## src/rtl/tag_window_counter_if.sv

```systemverilog
// Time-tag AXI stream: WORD_WIDTH lanes per beat, each with a tag time and a channel code.
interface axis_tag_interface #(
  parameter int unsigned WORD_WIDTH    = 4,
  parameter int unsigned TIME_WIDTH    = 64,
  parameter int unsigned CHANNEL_WIDTH = 6
) (
  input logic clk,
  input logic rst
);
  logic                                     tvalid;
  logic                                     tready;
  logic [WORD_WIDTH-1:0]                    tkeep;
  logic [WORD_WIDTH-1:0][TIME_WIDTH-1:0]    tagtime;
  logic [WORD_WIDTH-1:0][CHANNEL_WIDTH-1:0] channel;
  logic [TIME_WIDTH-1:0]                    lowest_time_bound;

  modport master (input clk, rst, tready,
                  output tvalid, tkeep, tagtime, channel, lowest_time_bound);
  modport slave  (input clk, rst, tvalid, tkeep, tagtime, channel, lowest_time_bound,
                  output tready);
endinterface

```

## src/rtl/tag_window_counter.sv

```systemverilog
// Per-channel tag counter over consecutive fixed-length windows, one count vector per window.
// TAG_WINDOW_COUNTER_FALLING_EN: also count falling-edge codes 2**CHANNEL_WIDTH-k into counter k.
module tag_window_counter #(
  parameter int unsigned NUM_CHANNELS  = 8,
  parameter int unsigned COUNT_WIDTH   = 32,
  parameter int unsigned WINDOW_WIDTH  = 48,
  // Must match the parameters of the connected s_time interface.
  parameter int unsigned WORD_WIDTH    = 4,
  parameter int unsigned TIME_WIDTH    = 64,
  parameter int unsigned CHANNEL_WIDTH = 6
) (
  input  logic                                clk,
  input  logic                                rst_n,
  axis_tag_interface.slave                    s_time,
  input  logic                                start,
  input  logic                                stop,
  input  logic [WINDOW_WIDTH-1:0]             window_length_ps,
  output logic                                m_valid,
  input  logic                                m_ready,
  output logic [NUM_CHANNELS*COUNT_WIDTH-1:0] m_counts,
  output logic [TIME_WIDTH-1:0]               m_window_start,
  output logic                                m_overflow,
  output logic                                busy
);
  localparam int unsigned IW = $clog2(WORD_WIDTH + 1);

  typedef enum logic [1:0] {IDLE, ARM, COUNT, EMIT} state_e;

  state_e                                     state_q;
  logic [WINDOW_WIDTH-1:0]                    len_q;
  logic [TIME_WIDTH-1:0]                      win_start_q;
  logic [NUM_CHANNELS-1:0][COUNT_WIDTH-1:0]   cnt_q, cnt_d;
  logic                                       ovf_q, ovf_d;
  logic [WORD_WIDTH-1:0]                      consumed_q;
  logic                                       stop_pend_q;

  logic [TIME_WIDTH-1:0] win_end, first_time;
  logic [WORD_WIDTH-1:0] live, elig;
  logic                  any_live, any_pend, found, close_win;
  logic [IW-1:0]         inc;
  logic                  sat;

  function automatic logic chan_hit(input logic [CHANNEL_WIDTH-1:0] ch, input int unsigned k);
    logic hit;
    hit = (ch == CHANNEL_WIDTH'(k + 1));
`ifdef TAG_WINDOW_COUNTER_FALLING_EN
    hit = hit | (ch == CHANNEL_WIDTH'((1 << CHANNEL_WIDTH) - k - 1));
`endif
    return hit;
  endfunction

  // Returns {saturated, value}; an overflowing sum clamps to all-ones.
  function automatic logic [COUNT_WIDTH:0] sat_add(input logic [COUNT_WIDTH-1:0] a,
                                                   input logic [IW-1:0] b);
    logic [COUNT_WIDTH:0] s;
    s = {1'b0, a} + (COUNT_WIDTH + 1)'(b);
    return s[COUNT_WIDTH] ? '1 : s;
  endfunction

  always_comb begin
    win_end    = win_start_q + TIME_WIDTH'(len_q);
    live       = '0;
    elig       = '0;
    first_time = '0;
    found      = 1'b0;
    for (int unsigned i = 0; i < WORD_WIDTH; i++) begin
      if (s_time.tkeep[i] && !found) begin
        first_time = s_time.tagtime[i];
        found      = 1'b1;
      end
      live[i] = s_time.tvalid & s_time.tkeep[i] & ~consumed_q[i];
      elig[i] = live[i] & (s_time.tagtime[i] < win_end);
    end
    any_live  = |live;
    any_pend  = |(live & ~elig);
    close_win = any_pend || (!any_live && (s_time.lowest_time_bound >= win_end));

    ovf_d = ovf_q;
    cnt_d = cnt_q;
    inc   = '0;
    sat   = 1'b0;
    for (int unsigned k = 0; k < NUM_CHANNELS; k++) begin
      inc = '0;
      for (int unsigned i = 0; i < WORD_WIDTH; i++) begin
        if (elig[i] && chan_hit(s_time.channel[i], k)) inc = inc + IW'(1);
      end
      {sat, cnt_d[k]} = sat_add(cnt_q[k], inc);
      ovf_d = ovf_d | sat;
    end
  end

  always_comb begin
    unique case (state_q)
      IDLE:    s_time.tready = 1'b1;
      ARM:     s_time.tready = s_time.tvalid & ~|s_time.tkeep;
      COUNT:   s_time.tready = ~any_pend;
      default: s_time.tready = 1'b0;
    endcase
  end

  assign busy = (state_q != IDLE);

  always_ff @(posedge clk or negedge rst_n) begin
    if (!rst_n) begin
      state_q        <= IDLE;
      len_q          <= '0;
      win_start_q    <= '0;
      cnt_q          <= '0;
      ovf_q          <= 1'b0;
      consumed_q     <= '0;
      stop_pend_q    <= 1'b0;
      m_valid        <= 1'b0;
      m_counts       <= '0;
      m_window_start <= '0;
      m_overflow     <= 1'b0;
    end else begin
      unique case (state_q)
        IDLE: begin
          consumed_q  <= '0;
          stop_pend_q <= 1'b0;
          if (start && (window_length_ps != '0)) begin
            len_q   <= window_length_ps;
            state_q <= ARM;
          end
        end
        ARM: begin
          if (stop) begin
            state_q <= IDLE;
          end else if (s_time.tvalid && |s_time.tkeep) begin
            win_start_q <= first_time;
            state_q     <= COUNT;
          end
        end
        COUNT: begin
          if (stop) stop_pend_q <= 1'b1;
          cnt_q <= cnt_d;
          ovf_q <= ovf_d;
          // A beat with pending lanes stays on the bus; only its counted lanes are masked off.
          if (any_pend)           consumed_q <= consumed_q | elig;
          else if (s_time.tvalid) consumed_q <= '0;
          if (close_win) begin
            state_q        <= EMIT;
            m_valid        <= 1'b1;
            m_counts       <= cnt_d;
            m_overflow     <= ovf_d;
            m_window_start <= win_start_q;
          end
        end
        EMIT: begin
          if (stop) stop_pend_q <= 1'b1;
          if (m_ready) begin
            m_valid     <= 1'b0;
            cnt_q       <= '0;
            ovf_q       <= 1'b0;
            win_start_q <= win_end;
            if (stop_pend_q || stop) begin
              state_q     <= IDLE;
              stop_pend_q <= 1'b0;
            end else begin
              state_q <= COUNT;
            end
          end
        end
        default: state_q <= IDLE;
      endcase
    end
  end
endmodule

```

## src/flat_wrapper.sv

```systemverilog
// flat-port wrapper written by rule: the top's interface ports become plain ports
module tag_window_counter_flat 
#(
  parameter int unsigned NUM_CHANNELS  = 8,
  parameter int unsigned COUNT_WIDTH   = 32,
  parameter int unsigned WINDOW_WIDTH  = 48,
                                                                 
  parameter int unsigned WORD_WIDTH    = 4,
  parameter int unsigned TIME_WIDTH    = 64,
  parameter int unsigned CHANNEL_WIDTH = 6
)
  (clk, rst_n, start, stop, window_length_ps, m_valid, m_ready, m_counts, m_window_start, m_overflow, busy, rst, s_time_tvalid, s_time_tkeep, s_time_tagtime, s_time_channel, s_time_lowest_time_bound, s_time_tready);
  axis_tag_interface #(.WORD_WIDTH(WORD_WIDTH), .TIME_WIDTH(TIME_WIDTH), .CHANNEL_WIDTH(CHANNEL_WIDTH)) s_time_i (.clk(clk), .rst(rst));
  input  logic clk;
  input  logic rst_n;
  input  logic start;
  input  logic stop;
  input  logic [WINDOW_WIDTH-1:0] window_length_ps;
  output logic m_valid;
  input  logic m_ready;
  output logic [NUM_CHANNELS*COUNT_WIDTH-1:0] m_counts;
  output logic [TIME_WIDTH-1:0] m_window_start;
  output logic m_overflow;
  output logic busy;
  input wire logic rst;
  input wire logic [$bits(s_time_i.tvalid)-1:0] s_time_tvalid;
  input wire logic [$bits(s_time_i.tkeep)-1:0] s_time_tkeep;
  input wire logic [$bits(s_time_i.tagtime)-1:0] s_time_tagtime;
  input wire logic [$bits(s_time_i.channel)-1:0] s_time_channel;
  input wire logic [$bits(s_time_i.lowest_time_bound)-1:0] s_time_lowest_time_bound;
  output wire logic [$bits(s_time_i.tready)-1:0] s_time_tready;
  assign s_time_i.tvalid = s_time_tvalid;
  assign s_time_i.tkeep = s_time_tkeep;
  assign s_time_i.tagtime = s_time_tagtime;
  assign s_time_i.channel = s_time_channel;
  assign s_time_i.lowest_time_bound = s_time_lowest_time_bound;
  assign s_time_tready = s_time_i.tready;
  tag_window_counter #(.NUM_CHANNELS(NUM_CHANNELS), .COUNT_WIDTH(COUNT_WIDTH), .WINDOW_WIDTH(WINDOW_WIDTH), .WORD_WIDTH(WORD_WIDTH), .TIME_WIDTH(TIME_WIDTH), .CHANNEL_WIDTH(CHANNEL_WIDTH)) u_core (.clk(clk), .rst_n(rst_n), .s_time(s_time_i), .start(start), .stop(stop), .window_length_ps(window_length_ps), .m_valid(m_valid), .m_ready(m_ready), .m_counts(m_counts), .m_window_start(m_window_start), .m_overflow(m_overflow), .busy(busy));
endmodule
```

## config.mk

```make
export PLATFORM = asap7
export DESIGN_NAME = tag_window_counter_flat
export DESIGN_NICKNAME = d
export VERILOG_FILES = /design/src/rtl/tag_window_counter_if.sv /design/src/rtl/tag_window_counter.sv /design/src/flat_wrapper.sv
export SDC_FILE = /design/constraint.sdc
export NUM_CORES = 2
export LEC_CHECK = 0
export BUFFER_PORTS_ARGS = -buffer_cell BUFx4_ASAP7_75t_R
export CAP_MARGIN = 20
export CORE_MARGIN = 1
export CORE_UTILIZATION = 55
export CORNER = BC
export CTS_CLUSTER_SIZE = 24
export DETAILED_ROUTE_END_ITERATION = 8
export PLACE_DENSITY = 0.77
export SETUP_SLACK_MARGIN = 10.0
export SYNTH_ARGS = -nofsm -noshare
export SYNTH_HDL_FRONTEND = slang
export SYNTH_SLANG_ARGS = --single-unit
export TNS_END_PERCENT = 20
```

## constraint.sdc

```tcl
# times in ps, capacitances in fF
create_clock -name clk -period 1160 [get_ports clk]
set_input_delay 0 -clock clk [delete_from_list [all_inputs] [get_ports clk]]
set_output_delay 0 -clock clk [all_outputs]
set_load 5 [all_outputs]
```

==> impl_metrics.csv <==
group,metric,value,unit
outcome,outcome,"finished, violations left",
outcome,violations,"slew limit",
worst_setup_path,worstPathRequired,1220,ps
drt,avgViaCountPerCell,8.57,
timing,setup_viol,0,
clocking,clockRootBuffer,"BUFx8",
timing,finalMaxSlewViolations,163,
finish,final_nets,8725,
yosys,synthArstFlopShare,1.00,
clocking,numCtsBuffers,39,
worst_setup_path,crit_fanout,33,
clocking,clock_sinks,698,
timing,hold_viol,0,
drt,vias,74600,
timing,setup_tns,0,ps
finish,fin_cells,8704,
drt,drt-pass1-iter-count,5,
clocking,htree_num_levels,2,
yosys,synthTopCellsByArea,"DFFASRHQNx1 (31%), XNOR2x2 (5.8%), AO21x1 (5.4%), OA21x2 (4.1%), XOR2x2 (4.1%)",
yosys,syn_inst,6405,
power_and_ir_drop,powerDensity,9290,nW/µm²
worst_setup_path,critPathBufInv,6,
power_and_ir_drop,ir_worst_vdd,3.97,mV
finish,drive_above_1_share,0.404,
floorplanning,rows,145,
worst_setup_path,critical_path.max_stage_delay,57,ps
placement,dp_cells,7902,
yosys,yosys.area.top_type,"DFFASRHQNx1",
yosys,yosysSeqAreaShare,0.312,
yosys,ys_ff_latch,698,
drt,wl,26400,µm
timing,fin_crit_sh,0.977,
finish,syn2layout_area_growth,19.9,%
timing,rsz0062_at_grt,"no",
drt,ant_nets,0,
clocking,path_clk_slew,17,ps
finish,fillers,7801,
floorplanning,dieArea,1710,µm²
clocking,clk_path_buf_depth,3,
drt,drtIter0Drc,2038,
finish,antenna_cells,0,
power_and_ir_drop,power_leakage,585,nW
global_route,gr-total-overflow,0,
worst_hold_path,min-delay-path-class,"input port to async pin",
worst_setup_path,start_kind,"flip-flop",
yosys,ys_warn_count,1,
timing,fmax,0.882,GHz
timing,worst_slack,26.6,ps
placement,dp_hpwl,19400,µm
worst_setup_path,critPathTopFamily,"simple AND/OR/NAND/NOR gates",
yosys,ys_types,50,
yosys,ys_top_cells_by_count,"DFFASRHQNx1 (698), INVx1 (622), AO21x1 (529)",
global_route,first_global_vias,65500,
floorplanning,start_util,0.553,
timing,finalCriticalPeriod,1133,ps
worst_setup_path,crit_path_end_kind,"flip-flop",
floorplanning,die_w,41.3,µm
placement,post-place-ws,-3.35,ps
placement,port_buffers,725,
drt,drc,0,
yosys,synth-main-ff-cell,"DFFASRHQNx1",
worst_setup_path,worst_path_max_delay_cell,"DFFASRHQNx1",
global_route,grt_max_degree,167,
worst_setup_path,path_class,"flip-flop to flip-flop",
global_route,grt_pass1_wl,38200,µm
flow_run,cap_violations,0,
drt,avgRoutedWirePerCell,3.04,µm
floorplanning,ios,727,
finish,final_core_util,0.663,
floorplanning,fp.dieH,41.3,µm
floorplanning,coreArea,1540,µm²
yosys,syn_area,849,µm²
power_and_ir_drop,power,9.47,mW
clocking,clk_latency,84,ps
worst_setup_path,crit_arrival,1193,ps
global_route,grt_usage,0.178,
yosys,synth_top_area_frac,0.312,
timing,tightest_slew,409,ps
clocking,cts_tree,"built",
timing,max_slew_margin,-0.277,
timing,skew,14.2,ps
yosys,avgSynthCellArea,0.133,µm²
placement,place_congestion,0.651,
yosys,yosysMostFrequentCell,"DFFASRHQNx1",
==> cell usage in the layout, fill, tap and decap left out, types with 41 or more instances in the layout <==
cell type,count
AND3x1,183
OR5x1,79
TIEHIx1,698
AO21x1,526
OA21x2,338
OR4x1,189
BUFx4,724
AND5x1,45
AOI22x1,88
OA211x2,155
OR3x1,362
XOR2x2,215
NAND2x1,310
AND2x2,196
AO22x1,74
XNOR2x2,308
OAI21x1,192
INVx1,620
OAI22x1,64
AO32x1,123
OR2x2,179
OA22x2,41
NOR2x1,199
BUFx3,195
DFFASRHQNx1,698
MAJx2,120
BUFx2,679
AOI21x1,201
AND4x1,122
AO221x1,87
==> stage by stage <==
step / hold slack [ps] / cell area [µm²]
after floorplan: -16.9 / 880
after global placement: 14.7 / 946
after detailed placement: 13.9 / 946
after CTS: 0.131 / 1010
after global routing: 0.133 / 1020
final: 2.94 / 1020
==> power by group <==
group          switching (mW)  total, mW  internal, mW  leakage (nW)
Clock                   0.352      0.723         0.371          16.0
Combinational            3.64       7.17          3.53           492
Sequential              0.298       1.57          1.28          77.7
Total                    4.29       9.47          5.17           585
==> what timing repair did <==
item	in CTS	in global routing
setup endpoints to repair	51	94
pin swaps	3	5
hold endpoints to repair	356	0
hold buffers	677	0
setup buffers	2	47
==> metal layers <==
metal,wire length [µm],GRT usage,vias to the layer above
M1,-,-,26100
M7,31,0.00181,-
M4,4260,0.0683,1072
M5,1560,0.0626,40
M2,7450,0.365,40300
M3,13100,0.373,7065
M6,31,0.000471,4
==> final timing paths <==
| kind | startpoint | cells past startpoint | end | slack, ps |
|---|---|---|---|---|
| worst min register to register | u_core.m_valid | 1 | u_core.m_valid | 38 |
| worst max register to register | u_core.win_start_q[13] | 40 | u_core.m_counts[27] | 27 |
| min in group clk | s_time_tagtime[196] | 8 | u_core.win_start_q[4] | 7 |
| max in group asynchronous | rst_n | 7 | u_core.len_q[37] | 969 |
| worst max-delay path | u_core.win_start_q[13] | 40 | u_core.m_counts[27] | 27 |
| worst min-delay path | rst_n | 6 | u_core.m_counts[80] | 3 |
==> cells by family after synthesis <==
logic type      Yosys count  share of synthesized area
other cells               1                  0.0000515
compound gates         2036                      0.281
fa+ha+maj               132                     0.0214
flops                   698                      0.312
simple gates           1940                      0.215
buf+inv                1074                     0.0722
xor+xnor                524                     0.0990
==> tightest hold or removal path, stage by stage <==
cell and delay, ps:
BUFx2 10, BUFx2 11, BUFx2 12, BUFx12 15, BUFx2 25, BUFx8 37
==> state kept, by name (all words and copies together) (netlist names) <==
name and cells:
u_core.cnt_q 256, u_core.consumed_q 4, u_core.len_q 48, u_core.m_counts 256
u_core.m_overflow 1, u_core.m_valid 1, u_core.m_window_start 64, u_core.ovf_q 1
u_core.state_q 2, u_core.stop_pend_q 1, u_core.win_start_q 64
==> area by class of cell <==
type                    count  area (µm²)  area share
inverters                 622        27.2      0.0267
multi-input cells        4632         524       0.515
flip-flops and latches    698         265       0.260
clock inverters            17        2.26     0.00222
tie cells                 698        30.5      0.0300
repair buffers           1619         144       0.142
clock buffers              55        14.8      0.0146
well taps                 363        10.6      0.0104
(Power assumes the default switching activity.)
